$ cat config.mk
export PLATFORM = asap7
export DESIGN_NAME = vpu_issue_seq
export DESIGN_NICKNAME = d
export VERILOG_FILES = /design/src/rtl/vpu_pkg.sv /design/src/rtl/vpu_op_decode.sv /design/src/rtl/vpu_issue_seq.sv
export SDC_FILE = /design/constraint.sdc
export NUM_CORES = 1
export LEC_CHECK = 0
export BUFFER_PORTS_ARGS = -buffer_cell BUFx3_ASAP7_75t_R
export CAP_MARGIN = 10
export CORE_AREA = 1.5 1.5 36.9 37.1
export CORNER = BC
export CTS_CLUSTER_DIAMETER = 50
export DETAILED_ROUTE_END_ITERATION = 16
export DIE_AREA = 0 0 38.4 38.6
export MAX_ROUTING_LAYER = M5
export PLACE_DENSITY = 0.7
export SYNTH_ARGS = -nofsm -noshare
export SYNTH_HDL_FRONTEND = slang
export SYNTH_SLANG_ARGS = --single-unit
$ cat constraint.sdc
# times in ps, capacitances in fF
create_clock -name clk -period 240 [get_ports clk]
set_input_delay 60 -clock clk [delete_from_list [all_inputs] [get_ports clk]]
set_output_delay 60 -clock clk [all_outputs]
set_load 2 [all_outputs]
$ cat src/rtl/vpu_pkg.sv
`default_nettype none
// ============================================================================
// Module   : vpu_pkg
// Purpose  : Opcodes, sizing, sequencer state encoding, reduce legality
// Revision : 1.0 - initial release
// ============================================================================
package vpu_pkg;

  localparam int LANES = 8;
  localparam int LW    = 16;

  localparam logic [4:0] OP_ADD  = 5'd0;
  localparam logic [4:0] OP_SUB  = 5'd1;
  localparam logic [4:0] OP_MUL  = 5'd2;
  localparam logic [4:0] OP_ITF  = 5'd3;
  localparam logic [4:0] OP_FTI  = 5'd4;
  localparam logic [4:0] OP_FTL  = 5'd5;
  localparam logic [4:0] OP_MAX  = 5'd6;
  localparam logic [4:0] OP_MIN  = 5'd7;
  localparam logic [4:0] OP_AND  = 5'd8;
  localparam logic [4:0] OP_OR   = 5'd9;
  localparam logic [4:0] OP_XOR  = 5'd10;
  localparam logic [4:0] OP_SRA  = 5'd11;
  localparam logic [4:0] OP_SRL  = 5'd12;
  localparam logic [4:0] OP_SLL  = 5'd13;
  localparam logic [4:0] OP_CGE  = 5'd14;
  localparam logic [4:0] OP_CLT  = 5'd15;
  localparam logic [4:0] OP_CEQ  = 5'd16;
  localparam logic [4:0] OP_CNQ  = 5'd17;
  localparam logic [4:0] NUM_OPS = 5'd18;

  typedef logic [2:0] state_t;
  localparam state_t S_IDLE = 3'd0;
  localparam state_t S_EXEC = 3'd1;
  localparam state_t S_RED1 = 3'd2;
  localparam state_t S_RED2 = 3'd3;
  localparam state_t S_RED3 = 3'd4;
  localparam state_t S_DONE = 3'd5;

  // Bitwise folds have no float meaning; only ADD/MAX/MIN reduce in float mode.
  function automatic logic red_legal(input logic [4:0] code, input logic flt);
    case (code)
      OP_ADD, OP_MAX, OP_MIN: red_legal = 1'b1;
      OP_AND, OP_OR, OP_XOR:  red_legal = !flt;
      default:                red_legal = 1'b0;
    endcase
  endfunction

endpackage
`default_nettype wire

$ cat src/rtl/vpu_op_decode.sv
`default_nettype none
// ============================================================================
// Module   : vpu_op_decode
// Purpose  : Opcode to one-hot VPU select, with illegal-op detection
// Revision : 1.0 - initial release
// ============================================================================
module vpu_op_decode
  import vpu_pkg::*;
(
  input  logic [4:0]         op_code_i,
  input  logic               op_float_i,
  input  logic               op_reduce_i,
  output logic [NUM_OPS-1:0] sel_o,
  output logic               illegal_o
);

  logic w_illegal;

  always_comb begin
    w_illegal = (op_code_i >= NUM_OPS) ||
                (op_reduce_i && !red_legal(op_code_i, op_float_i));
    sel_o     = '0;
    if (!w_illegal) begin
      sel_o = {{(NUM_OPS-1){1'b0}}, 1'b1} << op_code_i;
    end
    illegal_o = w_illegal;
  end

endmodule
`default_nettype wire

$ cat src/rtl/vpu_issue_seq.sv
`default_nettype none
// ============================================================================
// Module   : vpu_issue_seq
// Purpose  : Issue sequencer for the combinational VPU, incl. 3-pass reductions
// Revision : 1.0 - initial release
// ============================================================================
module vpu_issue_seq
  import vpu_pkg::*;
#(
  parameter int LANES = 8,
  parameter int LW    = 16
) (
  input  logic                  clk,
  input  logic                  rst,
  input  logic                  op_valid,
  output logic                  op_ready,
  input  logic [4:0]            op_code,
  input  logic                  op_float,
  input  logic                  op_vec,
  input  logic                  op_reduce,
  input  logic [LANES*LW-1:0]   op_vs1,
  input  logic [LANES*LW-1:0]   op_vs2,
  input  logic [31:0]           op_fs,
  input  logic [31:0]           op_rs,
  input  logic [LANES-1:0]      op_mask,
  input  logic                  op_masken,
  input  logic [4:0]            op_tag,
  output logic [LANES*LW-1:0]   vpu_vs1,
  output logic [LANES*LW-1:0]   vpu_vs2,
  output logic [31:0]           vpu_fs,
  output logic [31:0]           vpu_rs,
  output logic [31:0]           vpu_mask,
  output logic                  vpu_ifsel,
  output logic                  vpu_vec_en,
  output logic [NUM_OPS-1:0]    vpu_sel,
  input  logic [LANES*LW-1:0]   vpu_vd,
  input  logic [31:0]           vpu_rd,
  input  logic [31:0]           vpu_fd,
  output logic                  res_valid,
  input  logic                  res_ready,
  output logic [LANES*LW-1:0]   res_vd,
  output logic [31:0]           res_rd,
  output logic [31:0]           res_fd,
  output logic [4:0]            res_tag,
  output logic                  res_err
);

  localparam int VW = LANES * LW;

  state_t             state_q, state_d;
  logic [VW-1:0]      vs1_q, vs2_q, res_vd_q;
  logic [31:0]        fs_q, rs_q, mask_q, res_rd_q, res_fd_q;
  logic               ifsel_q, vec_q, ill_q, res_valid_q, res_err_q;
  logic [NUM_OPS-1:0] sel_q;
  logic [4:0]         tag_q, res_tag_q;

  logic               w_accept, w_illegal, w_red_go;
  logic [NUM_OPS-1:0] w_sel;
  state_t             w_start;

  vpu_op_decode u_decode (
    .op_code_i   (op_code),
    .op_float_i  (op_float),
    .op_reduce_i (op_reduce),
    .sel_o       (w_sel),
    .illegal_o   (w_illegal)
  );

  assign w_accept = op_valid && op_ready;
  assign w_red_go = op_reduce && !w_illegal;
  assign w_start  = w_red_go ? S_RED1 : S_EXEC;

  always_ff @(posedge clk) begin
    if (rst) begin
      state_q <= S_IDLE;
    end else begin
      state_q <= state_d;
    end
  end

  always_comb begin
    state_d = state_q;
    case (state_q)
      S_IDLE: if (w_accept) state_d = w_start;
      S_EXEC: state_d = S_DONE;
      S_RED1: state_d = S_RED2;
      S_RED2: state_d = S_RED3;
      S_RED3: state_d = S_DONE;
      S_DONE: if (res_ready) state_d = w_accept ? w_start : S_IDLE;
      default: state_d = S_IDLE;
    endcase
  end

  always_comb begin
    op_ready = !rst && ((state_q == S_IDLE) || ((state_q == S_DONE) && res_ready));
  end

  always_ff @(posedge clk) begin
    if (rst) begin
      vs1_q       <= '0;
      vs2_q       <= '0;
      fs_q        <= '0;
      rs_q        <= '0;
      mask_q      <= '0;
      ifsel_q     <= 1'b0;
      vec_q       <= 1'b0;
      sel_q       <= '0;
      tag_q       <= '0;
      ill_q       <= 1'b0;
      res_valid_q <= 1'b0;
      res_vd_q    <= '0;
      res_rd_q    <= '0;
      res_fd_q    <= '0;
      res_tag_q   <= '0;
      res_err_q   <= 1'b0;
    end else begin
      // Reduction passes fold the upper half of the live lanes onto the lower half.
      case (state_q)
        S_EXEC: begin
          res_valid_q <= 1'b1;
          res_vd_q    <= ill_q ? '0 : vpu_vd;
          res_rd_q    <= ill_q ? '0 : vpu_rd;
          res_fd_q    <= ill_q ? '0 : vpu_fd;
          res_err_q   <= ill_q;
          res_tag_q   <= tag_q;
        end
        S_RED1: begin
          vs1_q  <= vpu_vd;
          vs2_q  <= vpu_vd >> (VW / 4);
          mask_q <= 32'h0000_0003;
        end
        S_RED2: begin
          vs1_q  <= vpu_vd;
          vs2_q  <= vpu_vd >> (VW / 8);
          mask_q <= 32'h0000_0001;
        end
        S_RED3: begin
          res_valid_q <= 1'b1;
          res_vd_q    <= {{(VW-LW){1'b0}}, vpu_vd[LW-1:0]};
          res_rd_q    <= '0;
          res_fd_q    <= '0;
          res_err_q   <= 1'b0;
          res_tag_q   <= tag_q;
        end
        S_DONE: if (res_ready) res_valid_q <= 1'b0;
        default: ;
      endcase

      if (w_accept) begin
        vs1_q   <= op_vs1;
        vs2_q   <= w_red_go ? (op_vs1 >> (VW / 2)) : op_vs2;
        fs_q    <= op_fs;
        rs_q    <= op_rs;
        ifsel_q <= op_float;
        vec_q   <= op_vec;
        sel_q   <= w_sel;
        tag_q   <= op_tag;
        ill_q   <= w_illegal;
        if (op_reduce) begin
          mask_q <= 32'h0000_000F;
        end else begin
          mask_q <= op_masken ? {24'h0, op_mask} : 32'hFFFF_FFFF;
        end
      end
    end
  end

  assign vpu_vs1    = vs1_q;
  assign vpu_vs2    = vs2_q;
  assign vpu_fs     = fs_q;
  assign vpu_rs     = rs_q;
  assign vpu_mask   = mask_q;
  assign vpu_ifsel  = ifsel_q;
  assign vpu_vec_en = vec_q;
  assign vpu_sel    = sel_q;
  assign res_valid  = res_valid_q;
  assign res_vd     = res_vd_q;
  assign res_rd     = res_rd_q;
  assign res_fd     = res_fd_q;
  assign res_tag    = res_tag_q;
  assign res_err    = res_err_q;

endmodule
`default_nettype wire

==> out/summary.md, run 1 <==
- **vias in the first global route** 38400
- **clock tree from TritonCTS** done
- **share of the clock period used by the worst path after layout** 116%
- **crit path setup slack, layout** -37.5 ps
- **number of nets in the final layout** 5873
- **reg2reg start** state_q[0]
- **biggest area consumer among synthesized cells** DFFHQNx1
- **number of iterations in the first detailed-routing pass** 8
- **synthesized flop and latch total** 557
- **sequential element share of the synthesized area** 39.7%
- **Design Power** 10200 µW
- **maximum ir drop on the vdd rail** 0.00721 V
- **hpwl dp** 14400 µm
- **y dimension of the die** 38.6 µm
- **cell class contributing the biggest share of worst-path delay** flip-flops
- **total M3 wirelength after detailed routing** 8900 µm
- **Slew HR** 22.7%
- **1st-iter DRT viols** 1485
- **DRC violation count after routing** 0
- **endpoint of the worst-slack reg-to-reg timing path** res_vd[24]
- **WS Path Type** reg2out
- **Final setup violation count** 53
- **maximum clock frequency** 3.60 GHz
- **Clock Skew** 12.8 ps
- **total overflow reported by the global router** 0
- **clock tree buffer depth** 3
- **post-layout min period** 277 ps
- **biggest area contributors in the synthesized netlist** DFFHQNx1 40%, INVx1 7.7%, OA211x2 7.1%, AO32x1 6.8%, AND2x2 5.8%
- **startpoint of the tightest hold check path** op_vs1[32]
- **top routing layer in use** M5
- **average wire per standard cell** 3.45 µm
- **Layout Area Growth over Synthesis** 47.2%
- **GPL Wtd Cong** 0.716
- **Skew-Pair Late Insertion Delay** 88 ps
- **run status** finished, violations left
- **post-layout util** 48.2%
- **slowest cell delay on critical path** 52 ps
- **power density normalized to cell area** 16900 nW/µm²
- **mean instance size in the synthesized netlist** 0.120 µm²
- **global-route wire length before repair** 26200 µm
- **Worst Setup Start Kind** flip-flop
- **post-CTS clock slew at the launch and capture registers of the worst setup and hold paths** 17 ps
- **Most used DFF post-synth** DFFHQNx1
- **Num CTS Buffers** 30
- **share of layout cells above drive strength 1** 57.0%
- **violations in the final reports** negative setup slack
- **max-capacitance violation count** 0
- **Core Footprint** 1250 µm²
- **leakage power figure** 0.412 µW
- **Final Hold Violating Endpoints** 0
- **clk root buf** BUFx8
- **via/cell ratio** 7.83
- **# fillers** 5618
- **asr flop ratio synth** 0%
- **crit path from** state_q[2]
- **mapped cell area** 409 µm²
- **RSZ-0062 raised after global routing** true
- **CP max stage cell** DFFHQNx3
- **number of buffer and inverter instances along the worst setup path** 2
- **Die Width** 38.4 µm
- **Syn Nets** 3934
- **maximum number of pins on one net before global-route repair** 99
- **series of cell instances along the critical path** AND3x1, AO21x2, BUFx6f, AND2x4, BUFx6f
- **critical path endpoint category** primary output
- **total number of yosys warnings** 1
- **CP Max Fanout** 6
- **WL M2** 5750 µm
- **setup slack of the most critical reg-to-reg path** -9 ps
- **Worst-Margin Slew** 247 ps
- **number of vias in the routed layout** 44500
- **Setup TNS Final** -228 ps
- **Clock Sink Count** 557
- **count of cell types in the netlist** 31
- **final slew viol count** 0
- **starting density of the core** 32.7%
- **count of input and output buffers** 1109
- **kind of path behind the tightest hold check** in2reg
- **aggregate global-route resource usage** 19.2%
- **floorplan die area** 1480 µm²
- **count of H-tree levels built during CTS** 1
- **antenna-violating nets left** 0
- **count of inserted antenna diode cells** 0
- **boundary pin count** 1110
- **capture endpoint of the worst hold path** vpu_vs1[32]
- **Post-Route WL** 19600 µm
- **CP Data Required Time** 180 ps
- **Row Count** 131
- **cell seen most often among critical-path stages** BUFx6f
- **Cells after Synth** 3396
- **share of the synthesized area in the top cell type** 39.7%
- **routed length on M4** 3800 µm
- **Arr. time, crit path** 217 ps
- **worst reg-to-reg path cell count** 11
- **hold path depth** 3
worst min-delay path, stage by stage:
cell     delay [ps]
BUFx2            12
BUFx3            12
OA211x2          21
per-stage QoR:
step / hold slack, ps / area, µm² / instances / worst slack, ps
6_report: 8.90 / 602 / 5686 / -37.5
5_1_grt: 1.07 / 602 / 5686 / -47.1
4_1_cts: -4.24 / 595 / 5665 / -46.5
3_5_place_dp: 41.8 / 509 / 4656 / -8.94
3_3_place_gp: 40.7 / 509 / 4656 / -9.03
2_1_floorplan: 39.2 / 409 / 3396 / 1.24
layout by cell type (no fill, tap or decap), drive strengths merged, types with 116 or more instances in the layout:
cell type and count:
BUF 2303, INV 729, DFFHQN 557, AND2 273, OA211 248, AO32 239
AND3 210, AO21 156, NAND2 146, OA21 116
registers in the layout, summed over array words and instances (netlist names), 3 cells and up:
signal and count:
vpu_sel 18, vpu_mask 9, vpu_rs 32, vpu_fs 32, res_vd 128, res_fd 32
res_rd 32, res_tag 5, vpu_vs1 128, state_q 3, vpu_vs2 128, tag_q 5
synthesized netlist by cell type, types with 32 or more instances:
cell and number:
AO32x1 239, AOI211x1 50, OA21x2 116, BUFx3 39
OR2x2 65, AND3x1 208, AOI221x1 32, NAND2x1 144
DFFHQNx1 557, OR3x1 55, BUFx2 298, OA211x2 248
INVx1 719, AO221x1 114, AND2x2 271, AO21x1 151
kinds of logic after synthesis:
group	Yosys count	share of synthesized area (%)
buffers and inverters	1075	14.4
AOI/OAI and AO/OA	1000	29.4
and+or+nand+nor	764	16.5
DFF	557	39.7
metal layers:
metal,GRT usage (%),vias up
M7,-,-
M6,-,0
M5,4.58,0
M4,8.12,941
M3,29.2,5355
M2,30.4,22800
M1,-,15400
worst max path at each step:
stage | end | cells past startpoint
floorplan | op_ready | 6
global placement | vpu_vs1[28] | 7
detailed placement | vpu_vs1[15] | 7
CTS | op_ready | 5
global route | op_ready | 5
finish | op_ready | 5
where the power goes:
group | leakage [µW] | switching (µW) | internal [µW]
clock network | 0.0130 | 1410 | 1480
logic | 0.308 | 1550 | 1740
registers | 0.0911 | 107 | 3930
total | 0.412 | 3060 | 7140
cell type report:
cell class	count	area, µm²	area share [%]
clock buffer	44	12.0	1.98
clock inverter	11	2.14	0.356
inverter	722	31.8	5.28
multi-input combinational	1765	189	31.3
sequential	557	163	27.0
tap	328	9.56	1.59
timing repair buffer	2259	196	32.5
timing repair:
action	in CTS	in global routing
resized for setup	61	115
setup buffers	6	28
hold endpoints to repair	509	1
setup endpoints to repair	30	225
hold buffers	945	1
cloned	3	13
pin swaps	3	36
(Power assumes the default switching activity.)
==> inputs of run 2 (changes only) <==
--- a/config.mk
+++ b/config.mk
@@ -12,8 +12,6 @@
 export CTS_CLUSTER_DIAMETER = 50
 export DETAILED_ROUTE_END_ITERATION = 16
 export DIE_AREA = 0 0 38.4 38.6
-export MAX_ROUTING_LAYER = M5
-export PLACE_DENSITY = 0.7
 export SYNTH_ARGS = -nofsm -noshare
 export SYNTH_HDL_FRONTEND = slang
 export SYNTH_SLANG_ARGS = --single-unit
==> run 2 against run 1 <==
Against the previous run:
- the flow still finishes with violations (negative setup slack)
- utilization shrank 1.9 points
- sequential share of layout area grew 1.1 points
- first-iteration DRC count shrank 8.6%
- global-route usage shrank 4.5 points
- via count shrank 4.0%
- sequential power is essentially flat
- clock power shrank 3%
- largest cell class is now multi-input combinational cells
- largest power group unchanged
==> out/summary.md, run 2 (same netlist as run 1, synthesis figures left out) <==
- **run status** finished, violations left
- **violations in the final reports** negative setup slack
- **leakage power figure** 0.392 µW, -4.8%
- **series of cell instances along the critical path** AND3x1, AO21x2, BUFx6f, AND2x4, BUFx6f
- **hpwl dp** 14800 µm, +2.7%
- **clock tree from TritonCTS** done
- **power density normalized to cell area** 17200 nW/µm², +1.3%
- **Post-Route WL** 19500 µm, -0.85%
- **# fillers** 6282, +12%
- **Setup TNS Final** -139 ps, +88.7 ps
- **most common cell after layout, fill and taps aside** BUFx3
- **starting density of the core** 32.7%, unchanged
- **CP Data Required Time** 180 ps, about the same
- **Clock Skew** 11.0 ps, -1.80 ps
- **maximum clock frequency** 3.66 GHz, +1.6%
- **Design Power** 9920 µW, -2.8%
- **reg2reg start** state_q[0]
- **crit path setup slack, layout** -33.1 ps, +4.39 ps
- **startpoint of the tightest hold check path** vpu_vd[124]
- **share of layout cells above drive strength 1** 54.8%, -2.2 points
- **floorplan die area** 1480 µm², unchanged
- **Final Hold Violating Endpoints** 0, unchanged
- **maximum number of pins on one net before global-route repair** 95, -4.0%
- **WS Path Type** reg2out
- **post-layout min period** 273 ps, -4.39 ps
- **count of input and output buffers** 1109, unchanged
- **hold path depth** 3, unchanged
- **y dimension of the die** 38.6 µm, unchanged
- **GPL Wtd Cong** 0.637, -11%
- **share of the clock period used by the worst path after layout** 114%, -1.8 points
- **Worst-Margin Slew** 295 ps, +47.5 ps
- **Die Width** 38.4 µm, unchanged
- **Register Area** 163 µm², about the same
- **antenna-violating nets left** 0, unchanged
- **count of H-tree levels built during CTS** 1, unchanged
- **Core Footprint** 1250 µm², unchanged
- **CP max stage cell** DFFHQNx3
- **number of vias in the routed layout** 42700, -4.0%
- **Clock Sink Count** 557, unchanged
- **Layout Area Growth over Synthesis** 41.3%
- **number of iterations in the first detailed-routing pass** 6, -2
- **total overflow reported by the global router** 0, unchanged
- **post-route insts no fill** 5424, -4.6%
- **worst reg-to-reg path cell count** 6, -5
- **vias in the first global route** 36400, -5.2%
- **Worst Setup Start Kind** flip-flop
- **final slew viol count** 0, unchanged
- **kind of path behind the tightest hold check** in2reg
- **number of nets in the final layout** 5610, -4.5%
- **leading cell types in the layout, fill and taps excluded** 1183 x BUFx3, 717 x INVx1, 688 x BUFx2
- **critical path endpoint category** primary output
- **slowest cell delay on critical path** 54 ps, +2 ps
- **multi-input logic area** 188 µm², -0.21%
- **RSZ-0062 raised after global routing** true
- **DRC violation count after routing** 0, unchanged
- **count of inserted antenna diode cells** 0, unchanged
- **maximum ir drop on the vdd rail** 0.00747 V, +3.6%
- **crit path from** state_q[1]
- **smallest hold slack** 6.10 ps, -2.80 ps
- **post-CTS clock slew at the launch and capture registers of the worst setup and hold paths** 16 ps, about the same
- **clock tree buffer depth** 3, unchanged
- **via/cell ratio** 7.88, +0.65%
- **Num CTS Buffers** 31, +3.3%
- **CP Max Fanout** 4, -2
- **Final setup violation count** 34, -36%
- **boundary pin count** 1110, unchanged
- **max-capacitance violation count** 0, unchanged
- **number of placed instances, taps included** 4653, -0.064%
- **Row Count** 131, unchanged
- **global-route wire length before repair** 25900 µm, -1.2%
- **average wire per standard cell** 3.59 µm, +3.9%
- **clk root buf** BUFx8
- **Slew HR** 7.84%, -15 points
- **1st-iter DRT viols** 1357, -8.6%
- **post-layout util** 46.2%, -1.9 points
- **cell seen most often among critical-path stages** BUFx6f
- **Skew-Pair Late Insertion Delay** 89 ps, about the same
- **Arr. time, crit path** 213 ps, -4 ps
- **aggregate global-route resource usage** 14.7%, -4.5 points
-- run 2: cell type report --
cell class | count | area share, %
multi-input combinational | 1764 | 32.5
timing repair inverter | 3 | 0.0605
clock inverter | 13 | 0.242
tap | 328 | 1.65
inverter | 722 | 5.51
timing repair buffer | 1993 | 29.9
clock buffer | 44 | 2.01
sequential | 557 | 28.1
-- run 2: stage by stage --
step,setup slack (ps),cell area (µm²)
4_1_cts,-40.1,574
3_5_place_dp,-5.15,509
5_1_grt,-45.0,578
2_1_floorplan,1.24,409
6_report,-33.1,578
3_3_place_gp,-3.31,509
-- run 2: final timing paths --
| kind | slack, ps | end |
|---|---|---|
| hold reg to reg | 41 | res_err |
| setup reg to reg | -3 | vpu_vs2[44] |
| hold / removal | 6 | res_vd[124] |
| setup / recovery | -33 | op_ready |
-- run 2: routing by layer --
layer	share of wire, %	global-route usage (%)	wire (µm)
M7	0	0.00748	0
M3	45	28.4	8670
M6	0.041	0	8
M4	17	8.22	3360
M5	6.3	4.83	1220
M2	32	31.0	6200
-- run 2: critical path, delay by kind of cell, from the launching register on --
family,cells,cell delay (ps)
AND/OR/NAND/NOR,2,31
flip-flops,1,54
AO/OA/AOI/OAI,1,21
buffers and inverters,2,25
-- run 2: repair_timing --
item                                    in CTS  in global routing
gates cloned                                 3                  4
hold endpoints to repair                   469                  6
endpoints found under the setup margin      29                232
pin swaps                                    1                  6
hold buffers                               677                  6
setup buffers                               15                  9
resized for setup                           48                 49
-- run 2: power by group --
part	internal (µW)	total [µW]	switching, µW
sequential	3930	4040	103
clock	1410	2790	1380
combinational	1600	3090	1490
total	6940	9920	2970
==> inputs of run 3 (changes only) <==
--- a/config.mk
+++ b/config.mk
@@ -12,6 +12,7 @@
 export CTS_CLUSTER_DIAMETER = 50
 export DETAILED_ROUTE_END_ITERATION = 16
 export DIE_AREA = 0 0 38.4 38.6
+export REMOVE_ABC_BUFFERS = 1
 export SYNTH_ARGS = -nofsm -noshare
 export SYNTH_HDL_FRONTEND = slang
 export SYNTH_SLANG_ARGS = --single-unit
==> run 3 against run 2 <==
Against the previous run:
- the flow still finishes with violations (negative setup slack)
- global-route usage down 0.55 points
- largest cell class is now buffers
- fmax down 3.3%
- sequential power hardly changed
- flip-flop and latch count is the same
- first-iteration DRC count down 13%
- combinational power grew 8.7%
- register-to-register slack got worse by 22 ps
- sequential share of layout area down 1.2 points
- cell count rose by 3.0%
==> out/summary.md, run 3 (same netlist as run 1, synthesis figures left out) <==
- **via/cell ratio** 7.80, -0.96%
- **Clock Sink Count** 557, unchanged
- **global routing usage on M4** 6.74%, -1.5 points
- **Core Footprint** 1250 µm², unchanged
- **number of vias in the routed layout** 43600, +2.0%
- **Levels on crit path** 5, unchanged
- **reg2reg start** state_q[0]
- **Num CTS Buffers** 31, unchanged
- **final slew viol count** 0, unchanged
- **starting density of the core** 32.7%, unchanged
- **1st-iter DRT viols** 1175, -13%
- **crit path from** state_q[0]
- **number of buffer and inverter instances along the worst setup path** 2, unchanged
- **Post-Route WL** 19500 µm, about the same
- **WS Path Type** reg2out
- **count of H-tree levels built during CTS** 1, unchanged
- **post-layout min period** 282 ps, +9.26 ps
- **most heavily used metal layer in global routing** M2
- **boundary pin count** 1110, unchanged
- **routing usage on M3** 27.5%, -0.88 points
- **leakage power figure** 0.429 µW, +9.3%
- **Arr. time, crit path** 222 ps, +9 ps
- **average wire per standard cell** 3.48 µm, -2.9%
- **CP Max Fanout** 4, unchanged
- **post-layout util** 48.3%, +2.1 points
- **startpoint of the tightest hold check path** op_vs2[98]
- **number of iterations in the first detailed-routing pass** 5, -1
- **aggregate global-route resource usage** 14.2%, -0.55 points
- **maximum clock frequency** 3.54 GHz, -3.3%
- **clock tree buffer depth** 3, unchanged
- **CP max stage cell** DFFHQNx3
- **maximum ir drop on the vdd rail** 0.00808 V, +8.1%
- **power density normalized to cell area** 17000 nW/µm², -0.78%
- **number of nets in the final layout** 5774, +2.9%
- **setup slack of the most critical reg-to-reg path** -25 ps, -22 ps
- **floorplan die area** 1480 µm², unchanged
- **GPL Wtd Cong** 0.610, -4.2%
- **share of the clock period used by the worst path after layout** 118%, +3.9 points
- **RSZ-0062 raised after global routing** true
- **violations in the final reports** negative setup slack
- **Skew-Pair Late Insertion Delay** 81 ps, -8 ps
- **Area after DPL** 512 µm², +0.59%
- **Row Count** 131, unchanged
- **CP Data Required Time** 180 ps, about the same
- **leading cell types in the layout, fill and taps excluded** 1241 x BUFx3, 717 x INVx1, 714 x BUFx2
- **most common cell after layout, fill and taps aside** BUFx3
- **Worst Setup Start Kind** flip-flop
- **cell class contributing the biggest share of worst-path delay** flip-flops
- **Clock Skew** 7.34 ps, -3.64 ps
- **count of input and output buffers** 1109, unchanged
- **# fillers** 6394, +1.8%
- **vias in the first global route** 36200, -0.54%
- **worst reg-to-reg path cell count** 11, +5
- **post-route cell area** 605 µm², +4.6%
- **y dimension of the die** 38.6 µm, unchanged
- **Worst-Margin Slew** 195 ps, -99.7 ps
- **cell seen most often among critical-path stages** BUFx6f
- **run status** finished, violations left
- **antenna-violating nets left** 0, unchanged
- **Final setup violation count** 371, +990%
- **maximum number of pins on one net before global-route repair** 96, +1.1%
- **post-CTS clock slew at the launch and capture registers of the worst setup and hold paths** 16 ps, about the same
- **share of layout cells above drive strength 1** 56.2%, +1.4 points
- **clk root buf** BUFx8
- **smallest hold slack** 8.42 ps, +2.32 ps
- **Die Width** 38.4 µm, unchanged
- **Slew HR** 39.0%, +31 points
- **total overflow reported by the global router** 0, unchanged
- **Layout Area Growth over Synthesis** 47.7%
- **grt M2 use** 31.4%, +0.46 points
- **global-route wire length before repair** 25300 µm, -2.5%
- **clock tree from TritonCTS** done
- **count of inserted antenna diode cells** 0, unchanged
- **slowest cell delay on critical path** 53 ps, about the same
- **kind of path behind the tightest hold check** in2reg
- **critical path endpoint category** primary output
- **hold path depth** 3, unchanged
- **hpwl dp** 14100 µm, -4.8%
- **series of cell instances along the critical path** AND3x1, AO21x2, BUFx6f, AND2x4, BUFx6f
- **max-capacitance violation count** 0, unchanged
- **Final Hold Violating Endpoints** 0, unchanged
- **crit path setup slack, layout** -42.3 ps, -9.26 ps
- **DRC violation count after routing** 0, unchanged
## run 3: final timing paths
kind	endpoint
worst max-delay path	op_ready
worst min-delay path	vpu_vs2[98]
worst max register to register	vpu_mask[0]
worst min register to register	res_err
## run 3: area by class of cell
class                   count  area, µm²  area share (%)
multi-input cells        1765        189            31.3
repair buffers           2159        198            32.8
clock inverters             6      0.656           0.109
clock buffers              49       12.7            2.10
well taps                 328       9.56            1.58
inverters                 722       31.9            5.27
flip-flops and latches    557        163            26.9
## run 3: stage by stage
step	setup WS (ps)	power, µW	TNS, ps	std cells
finish	-42.3	10300	-4557	5586
floorplan	-897	5780	-413437	3043
global route	-51.2	10500	-6867	5586
global placement	-7.67	6890	-448	4682
CTS	-43.8	9990	-433	5453
detailed placement	-8.77	6900	-455	4682
## run 3: timing repair
item                                   in CTS  in global routing
cloned                                      3                 38
gates resized for setup                    39                237
pin swaps                                   5                102
setup endpoints to repair                  35                499
setup buffers                               8                100
endpoints found under the hold margin     454                  3
hold buffers                              706                  3
## run 3: worst reg2reg max path: cells and delay by family, from the launching register on
kind / cells / stage delay (ps)
buffers and inverters: 6 / 113
DFF: 1 / 53
and+or+nand+nor: 4 / 69
AOI/OAI and AO/OA: 1 / 23
## run 3: per-layer routing
layer / vias up / routed length, µm
M3: 4335 / 8700
M1: 15200 / -
M2: 23300 / 6660
M7: - / 0
M4: 735 / 3120
M5: 8 / 985
M6: 0 / 1
## run 3: report_power, final
group          internal, µW  total [µW]  switching [µW]  leakage (µW)
Sequential             3930        4040             104        0.0911
Combinational          1810        3360            1550         0.325
Clock                  1520        2890            1370        0.0130
